Note: the PDK is modified. The flow below ran on IHP SG13G2 with a modified .lib file, in which the cells' delays, pin capacitances and power were randomly rescaled. The results are therefore not those of the original IHP SG13G2. The other PDK files (.lef, .gds, wire RC) are unchanged.

--- src/rtl/imem_loader.sv ---
// Byte-stream loader for the instruction memory: packs 3 bytes per 20-bit
// word and writes consecutive addresses, holding busy while a load runs.
module imem_loader #(
   parameter int ADDR_W = 13,
   parameter int DATA_W = 20
) (
   input  logic              clk,
   input  logic              rst,
   input  logic              load_start,
   input  logic [ADDR_W-1:0] load_base,
   input  logic [ADDR_W:0]   load_count,
   input  logic              byte_vld,
   input  logic [7:0]        byte_data,
   output logic              byte_rdy,
   output logic              im_we,
   output logic [ADDR_W-1:0] im_waddr,
   output logic [DATA_W-1:0] im_wdata,
   output logic              busy,
   output logic              done,
   output logic              err
);

   // Handshake: a byte moves only on a posedge where byte_vld && byte_rdy;
   // byte_rdy is high exactly while the FSM sits in B0, B1 or B2.
   typedef enum logic [2:0] {
      S_IDLE = 3'd0,
      S_B0   = 3'd1,
      S_B1   = 3'd2,
      S_B2   = 3'd3,
      S_WR   = 3'd4,
      S_DONE = 3'd5
   } state_t;

   localparam logic [ADDR_W:0] LAST_WORD = {{ADDR_W{1'b0}}, 1'b1};

   state_t            state;
   logic [ADDR_W-1:0] addr;
   logic [ADDR_W:0]   remaining;
   logic [15:0]       asm_lo;
   logic              accept;

   assign accept = byte_vld && byte_rdy;

   // Outputs are registers updated alongside state so each tracks its state decode.
   always_ff @(posedge clk or posedge rst) begin
      if (rst) begin
         state     <= S_IDLE;
         addr      <= '0;
         remaining <= '0;
         asm_lo    <= '0;
         byte_rdy  <= 1'b0;
         im_we     <= 1'b0;
         im_waddr  <= '0;
         im_wdata  <= '0;
         busy      <= 1'b0;
         done      <= 1'b0;
         err       <= 1'b0;
      end else begin
         im_we <= 1'b0;
         done  <= 1'b0;
         case (state)
            S_IDLE: begin
               if (load_start) begin
                  addr      <= load_base;
                  remaining <= load_count;
                  err       <= 1'b0;
                  busy      <= 1'b1;
                  if (load_count == '0) begin
                     state <= S_DONE;
                     done  <= 1'b1;
                  end else begin
                     state    <= S_B0;
                     byte_rdy <= 1'b1;
                  end
               end
            end
            S_B0: begin
               if (accept) begin
                  asm_lo[7:0] <= byte_data;
                  state       <= S_B1;
               end
            end
            S_B1: begin
               if (accept) begin
                  asm_lo[15:8] <= byte_data;
                  state        <= S_B2;
               end
            end
            S_B2: begin
               // Write port fields change only here, so they hold between writes.
               if (accept) begin
                  im_wdata <= {byte_data[3:0], asm_lo};
                  im_waddr <= addr;
                  im_we    <= 1'b1;
                  byte_rdy <= 1'b0;
                  if (byte_data[7:4] != 4'd0) err <= 1'b1;
                  state    <= S_WR;
               end
            end
            S_WR: begin
               addr      <= addr + 1'b1;
               remaining <= remaining - 1'b1;
               if (remaining == LAST_WORD) begin
                  state <= S_DONE;
                  done  <= 1'b1;
               end else begin
                  state    <= S_B0;
                  byte_rdy <= 1'b1;
               end
            end
            S_DONE: begin
               state <= S_IDLE;
               busy  <= 1'b0;
            end
            default: begin
               state    <= S_IDLE;
               busy     <= 1'b0;
               byte_rdy <= 1'b0;
            end
         endcase
      end
   end

endmodule

--- config.mk ---
export PLATFORM = ihp-sg13g2
export DESIGN_NAME = imem_loader
export DESIGN_NICKNAME = d
export VERILOG_FILES = /design/src/rtl/imem_loader.sv
export SDC_FILE = /design/constraint.sdc
export NUM_CORES = 1
export LEC_CHECK = 0
export BUFFER_PORTS_ARGS = -buffer_cell sg13g2_buf_1
export CAP_MARGIN = 20
export CORE_MARGIN = 20
export CORE_UTILIZATION = 50
export DETAILED_ROUTE_END_ITERATION = 16
export HOLD_SLACK_MARGIN = 0.03
export LIB_FILES = /design/modified/sg13g2_stdcell_typ_1p20V_25C.lib
export PLACE_DENSITY = 0.72
export REMOVE_ABC_BUFFERS = 1
export SYNTH_ARGS = -nofsm -noshare
export SYNTH_HDL_FRONTEND = slang
export SYNTH_SLANG_ARGS = --single-unit
--- constraint.sdc ---
create_clock -name clk -period 1.8 [get_ports clk]
set_input_delay 0.09 -clock clk [delete_from_list [all_inputs] [get_ports clk]]
set_output_delay 0.09 -clock clk [all_outputs]
set_load 0.05 [all_outputs]
--- ihp-sg13g2_excerpts/config.mk ---
# Some lines of ihp-sg13g2/config.mk
# The design's config.mk overrides what is set with ?=.
export DONT_USE_CELLS += \
sg13g2_lgcp_1 \
sg13g2_sighold \
sg13g2_slgcp_1 \
sg13g2_dfrbp_2
export IO_PLACER_V ?= Metal2
export IO_PLACER_H ?= Metal3
export MIN_ROUTING_LAYER    ?= Metal2
export MAX_ROUTING_LAYER    ?= Metal5
--- ihp-sg13g2_excerpts/tech.lef ---
# Some lines of ihp-sg13g2/lef/sg13g2_tech.lef
LAYER Metal1
  TYPE ROUTING ;
  DIRECTION HORIZONTAL ;
  PITCH 0.42 ;
  WIDTH 0.16 ;
END Metal1
LAYER Metal2
  TYPE ROUTING ;
  DIRECTION VERTICAL ;
  PITCH 0.48 ;
  WIDTH 0.20 ;
END Metal2
LAYER Metal3
  TYPE ROUTING ;
  DIRECTION HORIZONTAL ;
  PITCH 0.42 ;
  WIDTH 0.20 ;
END Metal3
LAYER Metal4
  TYPE ROUTING ;
  DIRECTION VERTICAL ;
  PITCH 0.48 ;
  WIDTH 0.20 ;
END Metal4
LAYER Metal5
  TYPE ROUTING ;
  DIRECTION HORIZONTAL ;
  PITCH 0.42 ;
  WIDTH 0.20 ;
END Metal5
# Some lines of ihp-sg13g2/lef/sg13g2_stdcell.lef
SITE CoreSite
  CLASS CORE ;
  SIZE 0.48 BY 3.78 ;
END CoreSite
--- ihp-sg13g2_excerpts/setRC.tcl ---
# Some lines of ihp-sg13g2/setRC.tcl
# kohm/um and pF/um, for estimates until the routed wires are extracted.
set_layer_rc -layer Metal2 -resistance 2.53519E-03 -capacitance 1.69121E-04
set_layer_rc -layer Metal3 -resistance 1.54329E-03 -capacitance 1.82832E-04
set_layer_rc -layer Metal4 -resistance 6.31424E-04 -capacitance 1.66454E-04
set_layer_rc -layer Metal5 -resistance 6.84051E-04 -capacitance 8.57431E-05
set_wire_rc -signal -resistance 2.07259E-03 -capacitance 1.73072E-04
set_wire_rc -clock -resistance 2.48603E-03 -capacitance 1.44812E-04
--- ihp-sg13g2_excerpts/modified/cells.lib ---
/* modified .lib (not the original values) */
/* Excerpt of the modified library that the flow read. It holds, for a selection of cell families,
   the type with the most instances after synthesis of the first run. It also covers part of the
   worst setup path after layout of the first run. Delay tables are given for some arcs of that
   path, cut to the rows and columns near its slews and loads. Further tables are examples, with
   their first few index points only. Other cells, attributes and tables are omitted. */
/* /design/modified/sg13g2_stdcell_typ_1p20V_25C.lib (modified) */
library (sg13g2_stdcell_typ_1p20V_25C) {
  delay_model : table_lookup;
  capacitive_load_unit (1,pf);
  leakage_power_unit : "1pW";
  time_unit : "1ns";
  voltage_unit : "1V";
  nom_voltage : 1.2;
  power_lut_template (POWER_7x7ds1) {
    variable_1 : input_transition_time;
    variable_2 : total_output_net_capacitance;
  }
  lu_table_template (TIMING_DELAY_7x7ds1) {
    variable_1 : input_net_transition;
    variable_2 : total_output_net_capacitance;
  }
  power_lut_template (passive_POWER_7x1ds1) {
    variable_1 : input_transition_time;
  }
  cell (sg13g2_a21oi_1) {
    area : 9.072;
    cell_leakage_power : 76.6996;
    pin (Y) {
      direction : "output";
      function : "!((A1*A2)+B1)";
      timing () {
        related_pin : "A1";
        timing_sense : negative_unate;
        timing_type : combinational;
        cell_rise (TIMING_DELAY_7x7ds1) {
          index_1 ("0.0186, 0.0966");
          index_2 ("0.001, 0.0234, 0.039");
          values ( \
            "0.0436265, 0.166194, 0.249924", \
            "0.0675625, 0.196381, 0.280506" \
          );
        }
      }
    }
    pin (A1) {
      direction : "input";
      capacitance : 0.00262211;
    }
    pin (A2) {
      direction : "input";
      capacitance : 0.00265306;
    }
    pin (B1) {
      direction : "input";
      capacitance : 0.00250411;
    }
  }
  cell (sg13g2_and2_1) {
    area : 9.072;
    cell_leakage_power : 174.765;
    pin (X) {
      direction : "output";
      function : "(A*B)";
    }
    pin (A) {
      direction : "input";
      capacitance : 0.00266969;
    }
    pin (B) {
      direction : "input";
      capacitance : 0.00266293;
    }
  }
  cell (sg13g2_and4_2) {
    area : 16.3296;
    pin (X) {
      direction : "output";
      function : "(A*B*C*D)";
      timing () {
        related_pin : "B";
        timing_sense : positive_unate;
        timing_type : combinational;
        cell_rise (TIMING_DELAY_7x7ds1) {
          index_1 ("0.0966, 0.174");
          index_2 ("0.001, 0.0468");
          values ( \
            "0.194246, 0.297671", \
            "0.221579, 0.326175" \
          );
        }
      }
      timing () {
        related_pin : "D";
        timing_sense : positive_unate;
        timing_type : combinational;
        cell_rise (TIMING_DELAY_7x7ds1) {
          index_1 ("0.0186, 0.0966");
          index_2 ("0.001, 0.0468, 0.078");
          values ( \
            "0.17471, 0.277619, 0.32702", \
            "0.204464, 0.307761, 0.357489" \
          );
        }
      }
    }
    pin (A) {
      direction : "input";
      capacitance : 0.00249235;
    }
    pin (B) {
      direction : "input";
      capacitance : 0.00261721;
    }
    pin (C) {
      direction : "input";
      capacitance : 0.00261491;
    }
    pin (D) {
      direction : "input";
      capacitance : 0.00262196;
    }
  }
  cell (sg13g2_buf_1) {
    area : 7.2576;
    cell_leakage_power : 76.1187;
    pin (X) {
      direction : "output";
      function : "A";
      timing () {
        related_pin : "A";
        timing_sense : positive_unate;
        timing_type : combinational;
        cell_rise (TIMING_DELAY_7x7ds1) {
          index_1 ("0.0186, 0.0966");
          index_2 ("0.001, 0.0234, 0.039");
          values ( \
            "0.0323056, 0.0749548, 0.103279", \
            "0.0539333, 0.0969982, 0.125369" \
          );
        }
      }
    }
    pin (A) {
      direction : "input";
      capacitance : 0.00212759;
    }
  }
  cell (sg13g2_dfrbpq_1) {
    area : 48.9888;
    cell_leakage_power : 326.73;
    pin (Q) {
      direction : "output";
      function : "IQ";
      timing () {
        related_pin : "CLK";
        timing_sense : non_unate;
        timing_type : rising_edge;
        cell_rise (TIMING_DELAY_7x7ds1) {
          index_1 ("0.0186, 0.0966");
          index_2 ("0.0234, 0.039");
          values ( \
            "0.234849, 0.280764", \
            "0.275284, 0.321322" \
          );
        }
      }
    }
    pin (CLK) {
      direction : "input";
      capacitance : 0.00310204;
      internal_power () {
        rise_power (passive_POWER_7x1ds1) {
          index_1 ("0.0186, 0.0966");
          values ( \
            "0.0195528, 0.0188691" \
          );
        }
      }
    }
    pin (D) {
      direction : "input";
      capacitance : 0.00158997;
    }
    pin (RESET_B) {
      direction : "input";
      capacitance : 0.00569706;
    }
    ff (IQ,IQN) {
      clear : "RESET_B'";
      clocked_on : "CLK";
      next_state : "D";
    }
  }
  cell (sg13g2_inv_1) {
    area : 5.4432;
    cell_leakage_power : 77.4939;
    pin (Y) {
      direction : "output";
      function : "!(A)";
      timing () {
        related_pin : "A";
        timing_sense : negative_unate;
        timing_type : combinational;
        cell_rise (TIMING_DELAY_7x7ds1) {
          index_1 ("0.0186, 0.0966");
          index_2 ("0.001, 0.0234");
          values ( \
            "0.0127501, 0.0526361", \
            "0.0246967, 0.078975" \
          );
        }
      }
    }
    pin (A) {
      direction : "input";
      capacitance : 0.00301082;
    }
  }
  cell (sg13g2_mux2_1) {
    area : 18.144;
    cell_leakage_power : 302.997;
    pin (X) {
      direction : "output";
      function : "(!S*A0)+(S*A1)";
      timing () {
        related_pin : "A0";
        timing_sense : positive_unate;
        timing_type : combinational;
        cell_rise (TIMING_DELAY_7x7ds1) {
          index_1 ("0.0186, 0.0966");
          index_2 ("0.001, 0.0234");
          values ( \
            "0.0528785, 0.100146", \
            "0.0766482, 0.124138" \
          );
        }
      }
      internal_power () {
        related_pin : "S";
        rise_power (POWER_7x7ds1) {
          index_1 ("0.0186, 0.0966");
          index_2 ("0.001, 0.0234, 0.039");
          values ( \
            "0.0129798, 0.013524, 0.0135634", \
            "0.0128492, 0.0133658, 0.0134493" \
          );
        }
      }
    }
    pin (A0) {
      direction : "input";
      capacitance : 0.00255811;
    }
    pin (A1) {
      direction : "input";
      capacitance : 0.00265384;
    }
    pin (S) {
      direction : "input";
      capacitance : 0.00464629;
    }
  }
  cell (sg13g2_nand3_1) {
    area : 9.072;
    cell_leakage_power : 65.3886;
    pin (Y) {
      direction : "output";
      function : "!(A*B*C)";
      timing () {
        related_pin : "B";
        timing_sense : negative_unate;
        timing_type : combinational;
        cell_fall (TIMING_DELAY_7x7ds1) {
          index_1 ("0.0186, 0.0966");
          index_2 ("0.001, 0.0234");
          values ( \
            "0.05758, 0.203734", \
            "0.085645, 0.24091" \
          );
        }
      }
    }
    pin (A) {
      direction : "input";
      capacitance : 0.00259179;
    }
    pin (B) {
      direction : "input";
      capacitance : 0.00270854;
    }
    pin (C) {
      direction : "input";
      capacitance : 0.00268125;
    }
  }
  cell (sg13g2_nor2_1) {
    area : 7.2576;
    cell_leakage_power : 58.8757;
    pin (Y) {
      direction : "output";
      function : "!(A+B)";
      timing () {
        related_pin : "A";
        timing_sense : negative_unate;
        timing_type : combinational;
        cell_rise (TIMING_DELAY_7x7ds1) {
          index_1 ("0.0186, 0.0966, 0.174");
          index_2 ("0.001, 0.0234");
          values ( \
            "0.0448843, 0.185021", \
            "0.0702033, 0.218323", \
            "0.0839608, 0.24738" \
          );
        }
      }
    }
    pin (A) {
      direction : "input";
      capacitance : 0.0026758;
    }
    pin (B) {
      direction : "input";
      capacitance : 0.00256877;
    }
  }
  cell (sg13g2_o21ai_1) {
    area : 9.072;
    cell_leakage_power : 116.509;
    pin (Y) {
      direction : "output";
      function : "!((A1+A2)*B1)";
      timing () {
        related_pin : "A1";
        timing_sense : negative_unate;
        timing_type : combinational;
        cell_rise (TIMING_DELAY_7x7ds1) {
          index_1 ("0.0186, 0.0966");
          index_2 ("0.001, 0.0234");
          values ( \
            "0.062831, 0.210209", \
            "0.0896274, 0.24067" \
          );
        }
      }
      internal_power () {
        related_pin : "B1";
        rise_power (POWER_7x7ds1) {
          index_1 ("0.0186, 0.0966");
          index_2 ("0.001, 0.0234, 0.039");
          values ( \
            "0.00188149, 0.00245205, 0.00244358", \
            "0.0017111, 0.00218983, 0.00223313" \
          );
        }
      }
    }
    pin (A1) {
      direction : "input";
      capacitance : 0.00387728;
    }
    pin (A2) {
      direction : "input";
      capacitance : 0.00384169;
    }
    pin (B1) {
      direction : "input";
      capacitance : 0.00369107;
    }
  }
  cell (sg13g2_or2_1) {
    area : 9.072;
    cell_leakage_power : 70.0859;
    pin (X) {
      direction : "output";
      function : "(A+B)";
      timing () {
        related_pin : "A";
        timing_sense : positive_unate;
        timing_type : combinational;
        cell_rise (TIMING_DELAY_7x7ds1) {
          index_1 ("0.0186, 0.0966");
          index_2 ("0.001, 0.0234");
          values ( \
            "0.0450934, 0.0978728", \
            "0.0748243, 0.128022" \
          );
        }
      }
    }
    pin (A) {
      direction : "input";
      capacitance : 0.00281437;
    }
    pin (B) {
      direction : "input";
      capacitance : 0.00261872;
    }
  }
  cell (sg13g2_xnor2_1) {
    area : 14.5152;
    cell_leakage_power : 122.703;
    pin (Y) {
      direction : "output";
      function : "!(A^B)";
      timing () {
        related_pin : "A";
        timing_sense : non_unate;
        timing_type : combinational;
        cell_rise (TIMING_DELAY_7x7ds1) {
          index_1 ("0.0186, 0.0966, 0.174");
          index_2 ("0.001, 0.0234");
          values ( \
            "0.0375333, 0.128626", \
            "0.0565371, 0.150822", \
            "0.0683426, 0.169993" \
          );
        }
      }
    }
    pin (A) {
      direction : "input";
      capacitance : 0.00517205;
    }
    pin (B) {
      direction : "input";
      capacitance : 0.00468125;
    }
  }
}
Results with the modified .lib:
## Use of the excerpt's cells after synthesis of the first run

Instances and area:

| cell | number | total area (um^2) |
|---|---|---|
| dfrbpq_1 | 84 | 4115.1 |
| mux2_1 | 51 | 925.3 |
| o21ai_1 | 33 | 299.4 |
| nor2_1 | 23 | 166.9 |
| inv_1 | 22 | 119.8 |
| a21oi_1 | 21 | 190.5 |
| nand3_1 | 20 | 181.4 |
| buf_1 | 17 | 123.4 |
| or2_1 | 5 | 45.4 |
| and2_1 | 3 | 27.2 |
| and4_2 | 2 | 32.7 |
| xnor2_1 | 1 | 14.5 |
| other types (20) | 84 | 979.3 |
| all cells | 366 | 7220.9 |

## Slew, load and delay along the final worst setup path of the first run

With extracted wires. A load is pins plus wire; the timer also models wire resistance, so a delay can differ from the table's value at that load.

- Path type: register to register
- Launch clock arrival: 0.1966 ns

Arcs:

| cell | pins | edges | input wire delay (ns) | input transition (ns) | fanout | load (pF) | cell delay (ns) |
|---|---|---|---|---|---|---|---|
| dfrbpq_1 | CLK -> Q | rise -> rise | 0.0000 | 0.0214 | 8 | 0.0314 | 0.2596 |
| and4_2 | B -> X | rise -> rise | 0.0003 | 0.1407 | 4 | 0.0188 | 0.2502 |
| and4_2 | D -> X | rise -> rise | 0.0003 | 0.0744 | 5 | 0.0239 | 0.2474 |
| nand4_1 | C -> Y | rise -> fall | 0.0004 | 0.0849 | 3 | 0.0164 | 0.2442 |
| nand3_1 | C -> Y | fall -> rise | 0.0002 | 0.2311 | 1 | 0.0074 | 0.1280 |
| nand3_1 | B -> Y | rise -> fall | 0.0001 | 0.0930 | 1 | 0.0044 | 0.1082 |

- Data arrival time: 1.4355 ns
- Data required time: 1.8573 ns
- Path slack: 0.4219 ns

Results with the modified .lib:
==> results of run 1 <==
-- per-layer routing --
layer   part of all wire [%]  GRT usage, %  routed length (um)
Metal4                   3.5             0                 485
Metal5                     0             0                   0
Metal2                    49          18.4                6880
Metal3                    47          12.1                6620
-- cells in the mapped netlist, types with 6 or more instances --
cell type / number / share of area (%)
a21oi_1: 21 / 2.6
a221oi_1: 10 / 2.0
a22oi_1: 12 / 1.8
buf_1: 17 / 1.7
dfrbpq_1: 84 / 57
inv_1: 22 / 1.7
mux2_1: 51 / 13
nand2_1: 14 / 1.4
nand3_1: 20 / 2.5
nand4_1: 6 / 0.90
nor2_1: 23 / 2.3
nor3_1: 9 / 1.1
o21ai_1: 33 / 4.1
-- registers in the layout, indices dropped and copies added, names as in the netlist, 3 cells and up --
signal / cells
asm_lo: 16
im_wdata: 20
state: 3
remaining: 14
addr: 13
im_waddr: 13
-- cell type report --
type	count	area share, %
clock buffer	17	4.66
clock inverter	12	0.777
inverter	22	1.42
multi-input combinational	241	33.6
sequential	84	48.9
timing repair buffer	121	10.6
-- worst paths after layout --
kind / startpoint / endpoint / slack, ps
max: addr[1]$_DFFE_PP0P_ / addr[11]$_DFFE_PP0P_ / 420
min: byte_data[6] / asm_lo[6]$_DFFE_PP0P_ / 50
max reg2reg: addr[1]$_DFFE_PP0P_ / addr[11]$_DFFE_PP0P_ / 420
min reg2reg: im_waddr[9]$_DFFE_PP0P_ / im_waddr[9]$_DFFE_PP0P_ / 290
max in group asynchronous: rst / remaining[12]$_DFFE_PP0P_ / 1170
min in group asynchronous: rst / asm_lo[9]$_DFFE_PP0P_ / 100
-- cells by family after synthesis --
family | Yosys count
and+or+nand+nor | 107
buffers and inverters | 41
xor gates and xnor gates | 2
AOI/OAI and AO/OA | 80
DFF | 84
muxes | 52
-- per-stage QoR --
stage                     utilization (%)  hold WS (ps)  setup WS [ps]  power (mW)
after floorplan                         -           187           -830        4.47
after global placement               56.5           238            535        4.52
after detailed placement             56.5           240            461        4.52
after CTS                            59.7          30.7            447        5.91
after global routing                 59.8          32.8            347        5.98
final                                59.8          46.9            422        5.89
-- critical path: stages (launching register included) --
cell and delay, ps:
dfrbpq_1 260, and4_2 250, and4_2 250, nand4_1 240
nand3_1 130, nand3_1 110
-- report_power, final --
part           switching (mW)  internal (mW)  total, mW
clock                   0.516          0.879       1.40
combinational          0.0524         0.0335     0.0859
sequential            0.00254           4.40       4.41
==> report_table.html, run 1 <==
<table>
<tr><th>Metric</th><th>Value</th></tr>
<tr><th colspan="2">Outcome</th></tr>
<tr><td>Run status</td><td>finished with violations</td></tr>
<tr><td>Violated checks</td><td>max-fanout violations</td></tr>
<tr><th colspan="2">Hold path</th></tr>
<tr><td>Worst hold path cell count</td><td>2</td></tr>
<tr><td>Type of the tightest min-delay check</td><td>in -&gt; reg</td></tr>
<tr><th colspan="2">Final layout</th></tr>
<tr><td>Fill count</td><td>724</td></tr>
<tr><td>Final standard cell count with taps included and fillers excluded</td><td>497</td></tr>
<tr><td>Most frequent standard cell in the layout excluding fill and tap cells</td><td>buf_1</td></tr>
<tr><td>Layout overhead on the synthesized area</td><td>16.5%</td></tr>
<tr><td>ANT cells</td><td>0</td></tr>
<tr><td>Share of post-route cells with drive strength above 1</td><td>5.63%</td></tr>
<tr><td>Cell area after layout</td><td>8410 um2</td></tr>
<tr><td>Area taken by flip-flops and latches</td><td>4120 um2</td></tr>
<tr><td>Area occupied by multi-input gates</td><td>2830 um2</td></tr>
<tr><td>Total Nets Final</td><td>526</td></tr>
<tr><td>Most used cells in the layout excluding fill and tap cells</td><td>buf_1 (119), dfrbpq_1 (84), mux2_1 (51)</td></tr>
<tr><th colspan="2">Critical path</th></tr>
<tr><td>CP endpoint kind</td><td>flop</td></tr>
<tr><td>Startpoint kind of the worst setup timing path</td><td>flop</td></tr>
<tr><td>Critical Path RT</td><td>1860 ps</td></tr>
<tr><td>Highest net fanout along the worst path</td><td>8</td></tr>
<tr><td>Worst R2R Path Depth</td><td>5</td></tr>
<tr><td>Worst Setup Path Type</td><td>reg -&gt; reg</td></tr>
<tr><td>Crit path arrival time</td><td>1440 ps</td></tr>
<tr><th colspan="2">STA</th></tr>
<tr><td>Tightest Pin Transition</td><td>420 ps</td></tr>
<tr><td>Setup TNS after final layout</td><td>0 ps</td></tr>
<tr><td>Final setup fails</td><td>0</td></tr>
<tr><td>Largest clock skew in the final design</td><td>2.39 ps</td></tr>
<tr><td>Relative max-transition margin</td><td>83.3%</td></tr>
<tr><td>Final Hold Vio Count</td><td>0</td></tr>
<tr><td>Number of max-fanout violations in the final report</td><td>1</td></tr>
<tr><td>Final period util</td><td>76.6%</td></tr>
<tr><td>Unrepaired setup endpoints after global routing</td><td>no</td></tr>
<tr><td>Final min period</td><td>1380 ps</td></tr>
<tr><td>Top achievable clock speed</td><td>0.726 GHz</td></tr>
<tr><td>Final number of max-transition violations</td><td>0</td></tr>
<tr><th colspan="2">Clock network</th></tr>
<tr><td>Number of gates resized after CTS</td><td>0</td></tr>
<tr><td>Maximum clock insertion buffer count</td><td>2</td></tr>
<tr><td>TritonCTS buffer count</td><td>17</td></tr>
<tr><td>Count of hold-fix buffers inserted at cts</td><td>0</td></tr>
<tr><td>TritonCTS clock tree</td><td>built</td></tr>
<tr><td>Post-CTS setup repair buffer count</td><td>0</td></tr>
<tr><td>Number of clock sinks seen by CTS</td><td>84</td></tr>
<tr><td>Register clock-pin slew on the reported worst setup and hold paths</td><td>20 ps</td></tr>
<tr><td>Level count of the clock H-tree</td><td>4</td></tr>
<tr><td>Root Driver</td><td>buf_4</td></tr>
<tr><td>Clk Latency, worst-skew pair</td><td>200 ps</td></tr>
<tr><th colspan="2">Synth</th></tr>
<tr><td>Number of library cell types mapped by synthesis</td><td>32</td></tr>
<tr><td>Post-synthesis simple-gate area fraction</td><td>14.4%</td></tr>
<tr><td>Flop and latch count out of synthesis</td><td>84</td></tr>
<tr><td>Post-synthesis share of cell area spent on xor and xnor gates</td><td>0.402%</td></tr>
<tr><td>Most used DFF post-synth</td><td>dfrbpq_1</td></tr>
<tr><td>Share of synthesized area spent on multiplexers</td><td>13.1%</td></tr>
<tr><td>Portion of the post-synthesis area used by sequential elements</td><td>57.0%</td></tr>
<tr><td>Mapped Cells</td><td>366</td></tr>
<tr><td>Main combinational cell family by area after synthesis</td><td>simple AND/OR/NAND/NOR gates</td></tr>
<tr><td>Avg Synthesized Cell Area</td><td>19.7 um2</td></tr>
<tr><td>Compound-gate portion of the synthesized area</td><td>11.3%</td></tr>
<tr><td>Post-Syn Area</td><td>7220 um2</td></tr>
<tr><td>Synth warn</td><td>1</td></tr>
<tr><th colspan="2">Power and ir drop</th></tr>
<tr><td>Leakage power of the design</td><td>418 nW</td></tr>
<tr><td>Pwr Density</td><td>700 nW/um2</td></tr>
<tr><td>Maximum resistive drop on vdd</td><td>0.00699 V</td></tr>
<tr><th colspan="2">Die</th></tr>
<tr><td>CORE AREA</td><td>14100 um2</td></tr>
<tr><td>Site row count</td><td>31</td></tr>
<tr><td>Initial Util</td><td>51.4%</td></tr>
<tr><td># IOs</td><td>77</td></tr>
<tr><td>Die Y-Extent</td><td>160 um</td></tr>
<tr><td>Tap Cells</td><td>0</td></tr>
<tr><td>Width of the chip</td><td>160 um</td></tr>
<tr><td>Area of the die</td><td>25700 um2</td></tr>
<tr><th colspan="2">Place</th></tr>
<tr><td>Post-Place Cell Area</td><td>7940 um2</td></tr>
<tr><td>Placed wire-length estimate</td><td>11000 um</td></tr>
<tr><td>Total of buffers placed on input and output ports</td><td>76</td></tr>
<tr><td># placed instances</td><td>467</td></tr>
<tr><td>Final Wtd Congestion</td><td>0.531</td></tr>
<tr><th colspan="2">Routing</th></tr>
<tr><td>Wire length after detailed routing</td><td>14000 um</td></tr>
<tr><td>Drt drc</td><td>0</td></tr>
<tr><td>Final routed wire length divided by cell count</td><td>28.1 um</td></tr>
<tr><td>Count of antenna-violating nets left after detailed routing</td><td>0</td></tr>
<tr><td>Number of search-and-repair iterations in the first detailed-routing pass</td><td>5</td></tr>
<tr><td>Vias per inst</td><td>6.58</td></tr>
<tr><td>DRT iter0 DRCs</td><td>209</td></tr>
<tr><td>Overall via count from detail_route</td><td>3270</td></tr>
<tr><th colspan="2">Global routing</th></tr>
<tr><td>Number of global-route vias before repair</td><td>3369</td></tr>
<tr><td>Largest net degree at the start of global routing</td><td>17</td></tr>
<tr><td>Total gr overflow</td><td>0</td></tr>
<tr><td>Global-route wire length before repair</td><td>22100 um</td></tr>
<tr><td>GR Util All Layers</td><td>7.45%</td></tr>
<tr><td>Antenna violations before repair</td><td>0</td></tr>
<tr><th colspan="2">Run</th></tr>
<tr><td>Max-cap check violation count</td><td>0</td></tr>
</table>
(Power assumes the default switching activity.)
==> inputs of run 2 (changes only) <==
PLACE_DENSITY = 0.75   (was 0.72)
clock period = 1.15 ns   (was 1.8 ns; I/O delays follow)
Results with the modified .lib:
==> report_table.html, run 2 (synthesized netlist as in run 1, its figures left out) <==
<table>
<tr><th>Metric</th><th>Value</th></tr>
<tr><th colspan="2">Final layout</th></tr>
<tr><td>Most used cells in the layout excluding fill and tap cells</td><td>buf_1 (153), dfrbpq_1 (84), mux2_1 (51)</td></tr>
<tr><td>Layout overhead on the synthesized area</td><td>24.6%</td></tr>
<tr><td>Flip-flop count of the largest register, all copies and words added</td><td>20 (unchanged)</td></tr>
<tr><td>Cell area after layout</td><td>9000 um2 (+7.0%)</td></tr>
<tr><td>Most frequent standard cell in the layout excluding fill and tap cells</td><td>buf_1</td></tr>
<tr><td>Total Nets Final</td><td>581 (+10%)</td></tr>
<tr><td>ANT cells</td><td>0 (unchanged)</td></tr>
<tr><td>Share of post-route cells with drive strength above 1</td><td>7.61% (+2.0 points)</td></tr>
<tr><td>Largest registers ranked by flip-flop count</td><td>im_wdata x20, asm_lo x16, remaining x14</td></tr>
<tr><td>Register ranked first by flip-flop count</td><td>im_wdata</td></tr>
<tr><td>Final standard cell count with taps included and fillers excluded</td><td>552 (+11%)</td></tr>
<tr><th colspan="2">STA</th></tr>
<tr><td>Number of max-fanout violations in the final report</td><td>1 (unchanged)</td></tr>
<tr><td>Crit path setup slack, layout</td><td>25.5 ps (-396 ps)</td></tr>
<tr><td>Top achievable clock speed</td><td>0.889 GHz (+23%)</td></tr>
<tr><td>Final number of max-transition violations</td><td>0 (unchanged)</td></tr>
<tr><td>Tightest Pin Transition</td><td>283 ps (-136 ps)</td></tr>
<tr><td>Setup TNS after final layout</td><td>0 ps (unchanged)</td></tr>
<tr><td>Largest clock skew in the final design</td><td>5.30 ps (+2.91 ps)</td></tr>
<tr><td>Final period util</td><td>97.8% (+21 points)</td></tr>
<tr><td>Final min period</td><td>1120 ps (-254 ps)</td></tr>
<tr><td>Relative max-transition margin</td><td>88.7% (+5.4 points)</td></tr>
<tr><td>Final Hold Vio Count</td><td>0 (unchanged)</td></tr>
<tr><td>Final setup fails</td><td>0 (unchanged)</td></tr>
<tr><th colspan="2">Critical path</th></tr>
<tr><td>Startpoint kind of the worst setup timing path</td><td>flop</td></tr>
<tr><td>Critical Path RT</td><td>1210 ps (-650 ps)</td></tr>
<tr><td>Worst Setup Path Type</td><td>reg -&gt; reg</td></tr>
<tr><td>CP endpoint kind</td><td>flop</td></tr>
<tr><td>Worst R2R Path Depth</td><td>11 (+6)</td></tr>
<tr><td>Highest net fanout along the worst path</td><td>4 (-4)</td></tr>
<tr><td>Crit path arrival time</td><td>1190 ps (-250 ps)</td></tr>
<tr><th colspan="2">Routing</th></tr>
<tr><td>Final routed wire length divided by cell count</td><td>27.0 um (-4.2%)</td></tr>
<tr><td>Drt drc</td><td>0 (unchanged)</td></tr>
<tr><td>Total Metal3 wirelength after detailed routing</td><td>6940 um (+4.8%)</td></tr>
<tr><td>Number of search-and-repair iterations in the first detailed-routing pass</td><td>4 (-1)</td></tr>
<tr><td>Overall via count from detail_route</td><td>3530 (+8.0%)</td></tr>
<tr><td>Metal4 routed wirelength</td><td>817 um (+68%)</td></tr>
<tr><td>Vias per inst</td><td>6.39 (-2.8%)</td></tr>
<tr><td>Uppermost routed layer</td><td>Metal5</td></tr>
<tr><td>DRT iter0 DRCs</td><td>191 (-8.6%)</td></tr>
<tr><td>DRT Metal2 WL</td><td>7100 um (+3.2%)</td></tr>
<tr><td>Count of antenna-violating nets left after detailed routing</td><td>0 (unchanged)</td></tr>
<tr><td>Wire length after detailed routing</td><td>14900 um (+6.4%)</td></tr>
<tr><th colspan="2">Die</th></tr>
<tr><td>Site row count</td><td>31 (unchanged)</td></tr>
<tr><td># IOs</td><td>77 (unchanged)</td></tr>
<tr><td>CORE AREA</td><td>14100 um2 (unchanged)</td></tr>
<tr><td>Width of the chip</td><td>160 um (unchanged)</td></tr>
<tr><td>Tap Cells</td><td>0 (unchanged)</td></tr>
<tr><td>Initial Util</td><td>51.4% (unchanged)</td></tr>
<tr><td>Die Y-Extent</td><td>160 um (unchanged)</td></tr>
<tr><td>Area of the die</td><td>25700 um2 (unchanged)</td></tr>
<tr><th colspan="2">Place</th></tr>
<tr><td>Total of buffers placed on input and output ports</td><td>76 (unchanged)</td></tr>
<tr><td>Placed wire-length estimate</td><td>11400 um (+3.4%)</td></tr>
<tr><td>Post-Place Cell Area</td><td>8160 um2 (+2.8%)</td></tr>
<tr><td># placed instances</td><td>493 (+5.6%)</td></tr>
<tr><td>Final Wtd Congestion</td><td>0.528 (-0.43%)</td></tr>
<tr><td>Worst-case setup slack after placement</td><td>-41.4 ps (-502 ps)</td></tr>
<tr><th colspan="2">Global routing</th></tr>
<tr><td>Largest net degree at the start of global routing</td><td>17 (unchanged)</td></tr>
<tr><td>Antenna violations before repair</td><td>0 (unchanged)</td></tr>
<tr><td>GR Util All Layers</td><td>7.80% (+0.34 points)</td></tr>
<tr><td>Total gr overflow</td><td>0 (unchanged)</td></tr>
<tr><td>Number of global-route vias before repair</td><td>3646 (+8.2%)</td></tr>
<tr><td>Global-route wire length before repair</td><td>23100 um (+4.6%)</td></tr>
<tr><th colspan="2">Power and ir drop</th></tr>
<tr><td>Maximum resistive drop on vdd</td><td>0.0205 V (+190%)</td></tr>
<tr><td>Switching part of the total power</td><td>9.89% (+0.19 points)</td></tr>
<tr><td>Internal power contribution</td><td>8.36 mW (+57%)</td></tr>
<tr><td>Clock network power share</td><td>23.7% (about the same)</td></tr>
<tr><td>Sequential share of power</td><td>74.4% (-0.4 points)</td></tr>
<tr><td>Pwr Density</td><td>1030 nW/um2 (+47%)</td></tr>
<tr><td>Combinational share of power</td><td>1.9% (+0.4 points)</td></tr>
<tr><td>Leakage power of the design</td><td>379 nW (-9.3%)</td></tr>
<tr><td>Net switching component of the power</td><td>918 uW (+61%)</td></tr>
<tr><th colspan="2">Outcome</th></tr>
<tr><td>Violated checks</td><td>max-fanout violations</td></tr>
<tr><td>Run status</td><td>finished with violations</td></tr>
<tr><th colspan="2">Run</th></tr>
<tr><td>Max-cap check violation count</td><td>0 (unchanged)</td></tr>
<tr><th colspan="2">Clock network</th></tr>
<tr><td>TritonCTS clock tree</td><td>built</td></tr>
<tr><td>TritonCTS buffer count</td><td>17 (unchanged)</td></tr>
<tr><td>Level count of the clock H-tree</td><td>4 (unchanged)</td></tr>
<tr><td>Register clock-pin slew on the reported worst setup and hold paths</td><td>20 ps (about the same)</td></tr>
<tr><td>Root Driver</td><td>buf_4</td></tr>
<tr><td>Number of clock sinks seen by CTS</td><td>84 (unchanged)</td></tr>
<tr><td>Maximum clock insertion buffer count</td><td>2 (unchanged)</td></tr>
<tr><td>Clk Latency, worst-skew pair</td><td>200 ps (about the same)</td></tr>
<tr><th colspan="2">Hold path</th></tr>
<tr><td>Worst hold path cell count</td><td>3 (+1)</td></tr>
<tr><td>Type of the tightest min-delay check</td><td>in -&gt; reg</td></tr>
</table>
run 2: cell types whose count changed in the layout (fill, tap and decap cells not counted), sizes merged:
| cell | before | now |
|---|---|---|
| buf | 137 | 179 |
| dlygate4sd3 | 1 | 14 |
run 2: final cells by class:
class	count	area [um2]
fill	711	5060
clock buffer	17	392
multi-input combinational	241	2870
sequential	84	4120
inverter	22	120
timing repair buffer	176	1440
clock inverter	12	65.3
run 2: worst max-delay path: stages, from the launching register on:
cell and delay, ps:
dfrbpq_1 190, and4_2 200, and4_2 210, buf_1 50, buf_1 40, buf_1 40
buf_1 40, buf_1 40, buf_1 40, buf_1 40, buf_1 40, a221oi_1 60
run 2: path summary, 6_finish.rpt:
kind,endpoint,slack [ps],start
worst max register to register,addr[6]$_DFFE_PP0P_,30,addr[2]$_DFFE_PP0P_
min in group asynchronous,im_wdata[10]$_DFFE_PP0P_,120,rst
worst max-delay path,addr[6]$_DFFE_PP0P_,30,addr[2]$_DFFE_PP0P_
worst min register to register,im_wdata[2]$_DFFE_PP0P_,290,asm_lo[2]$_DFFE_PP0P_
worst min-delay path,addr[7]$_DFFE_PP0P_,40,load_base[7]
max in group asynchronous,addr[7]$_DFFE_PP0P_,690,rst
run 2: timing repair:
item,in CTS,in global routing
setup buffers,2,14
hold buffers,14,0
gates resized for setup,0,8
endpoints found under the setup margin,2,12
endpoints found under the hold margin,26,0
pin swaps,1,8
run 2: power by group through the flow:
stage / Sequential (mW) / Combinational, mW / Clock, mW
6_report: 6.90 / 0.178 / 2.20
3_5_place_dp: 6.94 / 0.138 / 0
5_1_grt: 6.89 / 0.194 / 2.35
2_1_floorplan: 6.95 / 0.0516 / 0
4_1_cts: 6.90 / 0.175 / 2.23
3_3_place_gp: 6.94 / 0.134 / 0
run 2: stage by stage:
stage | util (%) | power (mW) | hold WS, ps
finish | 64.0 | 9.28 | 40.7
floorplan | - | 7.00 | 154
global route | 64.0 | 9.43 | 33.8
global placement | 58.0 | 7.08 | 206
detailed placement | 58.0 | 7.08 | 205
CTS | 63.0 | 9.31 | 33.1
run 2: routing by layer:
layer / GRT usage (%) / vias to the layer above
Metal3: 13.3 / 152
Metal5: 0 / -
Metal2: 18.1 / 1606
Metal1: - / 1768
Metal4: 0.406 / 4
==> inputs of run 3 (changes only) <==
==> constraint.sdc (replaced) <==
create_clock -name clk -period 1.15 [get_ports clk]
set_input_delay 0.23 -clock clk [delete_from_list [all_inputs] [get_ports clk]]
set_output_delay 0.23 -clock clk [all_outputs]
set_load 0.05 [all_outputs]
Results with the modified .lib:
==> report_table.html, run 3 (synthesized netlist as in run 1, its figures left out) <==
<table>
<tr><th>Metric</th><th>Value</th></tr>
<tr><th colspan="2">STA</th></tr>
<tr><td>Number of max-fanout violations in the final report</td><td>1 (unchanged)</td></tr>
<tr><td>Top achievable clock speed</td><td>0.876 GHz (-1.4%)</td></tr>
<tr><td>Relative max-transition margin</td><td>90.1% (+1.4 points)</td></tr>
<tr><td>Worst hold slack</td><td>174 ps (+134 ps)</td></tr>
<tr><td>Final period util</td><td>99.2% (+1.4 points)</td></tr>
<tr><td>Tightest Pin Transition</td><td>249 ps (-34.6 ps)</td></tr>
<tr><td>Final min period</td><td>1140 ps (+16.5 ps)</td></tr>
<tr><td>Final Hold Vio Count</td><td>0 (unchanged)</td></tr>
<tr><td>Crit path setup slack, layout</td><td>9.01 ps (-16.5 ps)</td></tr>
<tr><td>Final setup fails</td><td>0 (unchanged)</td></tr>
<tr><td>Final number of max-transition violations</td><td>0 (unchanged)</td></tr>
<tr><td>Unrepaired setup endpoints after global routing</td><td>yes</td></tr>
<tr><td>Setup TNS after final layout</td><td>0 ps (unchanged)</td></tr>
<tr><td>Largest clock skew in the final design</td><td>2.46 ps (-2.84 ps)</td></tr>
<tr><th colspan="2">Routing</th></tr>
<tr><td>Number of search-and-repair iterations in the first detailed-routing pass</td><td>4 (unchanged)</td></tr>
<tr><td>Vias per inst</td><td>6.27 (-2.0%)</td></tr>
<tr><td>Drt drc</td><td>0 (unchanged)</td></tr>
<tr><td>Final routed wire length divided by cell count</td><td>27.2 um (+0.75%)</td></tr>
<tr><td>Overall via count from detail_route</td><td>3284 (-7.0%)</td></tr>
<tr><td>Wire length after detailed routing</td><td>14200 um (-4.4%)</td></tr>
<tr><td>DRT iter0 DRCs</td><td>233 (+22%)</td></tr>
<tr><td>Count of antenna-violating nets left after detailed routing</td><td>0 (unchanged)</td></tr>
<tr><th colspan="2">Global routing</th></tr>
<tr><td>Total gr overflow</td><td>0 (unchanged)</td></tr>
<tr><td>Antenna violations before repair</td><td>0 (unchanged)</td></tr>
<tr><td>GR Util All Layers</td><td>7.45% (-0.34 points)</td></tr>
<tr><td>Global-route wire length before repair</td><td>22000 um (-4.7%)</td></tr>
<tr><td>Largest net degree at the start of global routing</td><td>17 (unchanged)</td></tr>
<tr><td>Number of global-route vias before repair</td><td>3406 (-6.6%)</td></tr>
<tr><th colspan="2">Final layout</th></tr>
<tr><td>Most used cells in the layout excluding fill and tap cells</td><td>buf_1 (135), dfrbpq_1 (84), mux2_1 (51)</td></tr>
<tr><td>ANT cells</td><td>0 (unchanged)</td></tr>
<tr><td>Final standard cell count with taps included and fillers excluded</td><td>524 (-5.1%)</td></tr>
<tr><td>Area occupied by multi-input gates</td><td>2850 um2 (-0.70%)</td></tr>
<tr><td>Fill count</td><td>695 (-2.3%)</td></tr>
<tr><td>Most frequent standard cell in the layout excluding fill and tap cells</td><td>buf_1</td></tr>
<tr><td>Share of post-route cells with drive strength above 1</td><td>8.21% (+0.60 points)</td></tr>
<tr><td>Util after Layout</td><td>61.7% (-2.4 points)</td></tr>
<tr><td>Area taken by flip-flops and latches</td><td>4120 um2 (unchanged)</td></tr>
<tr><td>Flip-flop count of the largest register, all copies and words added</td><td>20 (unchanged)</td></tr>
<tr><td>Layout overhead on the synthesized area</td><td>20.1%</td></tr>
<tr><td>Register ranked first by flip-flop count</td><td>im_wdata</td></tr>
<tr><td>Total Nets Final</td><td>553 (-4.8%)</td></tr>
<tr><td>Cell area after layout</td><td>8670 um2 (-3.7%)</td></tr>
<tr><td>Largest registers ranked by flip-flop count</td><td>im_wdata x20, asm_lo x16, remaining x14</td></tr>
<tr><th colspan="2">Critical path</th></tr>
<tr><td>Crit path arrival time</td><td>1200 ps (about the same)</td></tr>
<tr><td>Highest net fanout along the worst path</td><td>5 (+1)</td></tr>
<tr><td>CP endpoint kind</td><td>flop</td></tr>
<tr><td>Worst Setup Path Type</td><td>reg -&gt; reg</td></tr>
<tr><td>Biggest cell delay along the critical path</td><td>220 ps (about the same)</td></tr>
<tr><td>CP Launch Point</td><td>addr[3]$_DFFE_PP0P_</td></tr>
<tr><td>Internal reg-to-reg setup slack</td><td>9 ps (-20 ps)</td></tr>
<tr><td>Beginning of the worst register-to-register path</td><td>addr[3]$_DFFE_PP0P_</td></tr>
<tr><td>Critical Path RT</td><td>1210 ps (about the same)</td></tr>
<tr><td>Cells along the critical path</td><td>and4_2 &gt; and4_2 &gt; nand4_1 &gt; buf_1 &gt; o21ai_1 &gt; a22oi_1</td></tr>
<tr><td>Worst path slowest cell</td><td>and4_2</td></tr>
<tr><td>Startpoint kind of the worst setup timing path</td><td>flop</td></tr>
<tr><td>Most used cell, CP</td><td>and4_2</td></tr>
<tr><th colspan="2">Clock network</th></tr>
<tr><td>Level count of the clock H-tree</td><td>4 (unchanged)</td></tr>
<tr><td>Clk Latency, worst-skew pair</td><td>200 ps (about the same)</td></tr>
<tr><td>Number of clock sinks seen by CTS</td><td>84 (unchanged)</td></tr>
<tr><td>Register clock-pin slew on the reported worst setup and hold paths</td><td>20 ps (about the same)</td></tr>
<tr><td>Count of hold-fix buffers inserted at cts</td><td>0 (-14)</td></tr>
<tr><td>Root Driver</td><td>buf_4</td></tr>
<tr><td>TritonCTS clock tree</td><td>built</td></tr>
<tr><td>Maximum clock insertion buffer count</td><td>2 (unchanged)</td></tr>
<tr><td>TritonCTS buffer count</td><td>17 (unchanged)</td></tr>
<tr><th colspan="2">Die</th></tr>
<tr><td>Tap Cells</td><td>0 (unchanged)</td></tr>
<tr><td>Area of the die</td><td>25700 um2 (unchanged)</td></tr>
<tr><td>CORE AREA</td><td>14100 um2 (unchanged)</td></tr>
<tr><td>Initial Util</td><td>51.4% (unchanged)</td></tr>
<tr><td>Die Y-Extent</td><td>160 um (unchanged)</td></tr>
<tr><td>Site row count</td><td>31 (unchanged)</td></tr>
<tr><td>Width of the chip</td><td>160 um (unchanged)</td></tr>
<tr><td># IOs</td><td>77 (unchanged)</td></tr>
<tr><th colspan="2">Hold path</th></tr>
<tr><td>Type of the tightest min-delay check</td><td>in -&gt; reg</td></tr>
<tr><td>Hold path start</td><td>load_base[6]</td></tr>
<tr><th colspan="2">Place</th></tr>
<tr><td>Final Wtd Congestion</td><td>0.531 (+0.61%)</td></tr>
<tr><td>Worst-case setup slack after placement</td><td>-5.14 ps (+36.2 ps)</td></tr>
<tr><td># placed instances</td><td>489 (-0.81%)</td></tr>
<tr><td>Post-Place Cell Area</td><td>8150 um2 (-0.11%)</td></tr>
<tr><td>Total of buffers placed on input and output ports</td><td>76 (unchanged)</td></tr>
<tr><td>Placed wire-length estimate</td><td>11200 um (-1.5%)</td></tr>
<tr><th colspan="2">Power and ir drop</th></tr>
<tr><td>Pwr Density</td><td>1060 nW/um2 (+3.0%)</td></tr>
<tr><td>Total power after layout</td><td>9.20 mW (-0.85%)</td></tr>
<tr><td>Leakage power of the design</td><td>408 nW (+7.7%)</td></tr>
<tr><td>Maximum resistive drop on vdd</td><td>0.0337 V (+65%)</td></tr>
<tr><th colspan="2">Outcome</th></tr>
<tr><td>Run status</td><td>finished with violations</td></tr>
<tr><td>Violated checks</td><td>max-fanout violations</td></tr>
<tr><th colspan="2">Run</th></tr>
<tr><td>Max-cap check violation count</td><td>0 (unchanged)</td></tr>
</table>
==> run 3: metal layers <==
layer	vias to the layer above	wire length, um	global-route usage (%)
Metal5	-	14	0
Metal4	2	500	0.229
Metal3	91	6660	12.3
Metal2	1482	7060	17.9
Metal1	1709	-	-
==> run 3: critical path, delay by kind of cell (launching register included) <==
kind	cells	cell delay [ps]
compound gates	2	150
flops	1	190
buf+inv	1	80
simple gates	3	590
==> run 3: cell type report <==
| class | instances | area share (%) |
|---|---|---|
| clock buffer | 17 | 4.52 |
| multi-input combinational | 241 | 32.9 |
| clock inverter | 12 | 0.753 |
| timing repair buffer | 148 | 13.0 |
| sequential | 84 | 47.5 |
| inverter | 22 | 1.38 |
==> run 3: worst paths after layout <==
path                                       endpoint  cells past startpoint
min                             addr[6]$_DFFE_PP0P_                      3
max reg2reg                    addr[10]$_DFFE_PP0P_                      6
min reg2reg                im_wdata[11]$_DFFE_PP0P_                      1
max                            addr[10]$_DFFE_PP0P_                      6
max in group asynchronous           err$_DFFE_PP0P_                      4
min in group asynchronous   im_wdata[5]$_DFFE_PP0P_                      2
==> run 3: repair_timing <==
| action | 4_1_cts | 5_1_grt |
|---|---|---|
| setup buffers | 0 | 6 |
| pin swaps | 2 | 3 |
| resized for setup | 0 | 4 |
| endpoints found under the setup margin | 3 | 9 |
==> run 3: report_power, final <==
group / internal, mW / switching (mW) / total, mW
clock network: 1.37 / 0.782 / 2.16
registers: 6.90 / 0.00281 / 6.90
logic: 0.0552 / 0.0860 / 0.141
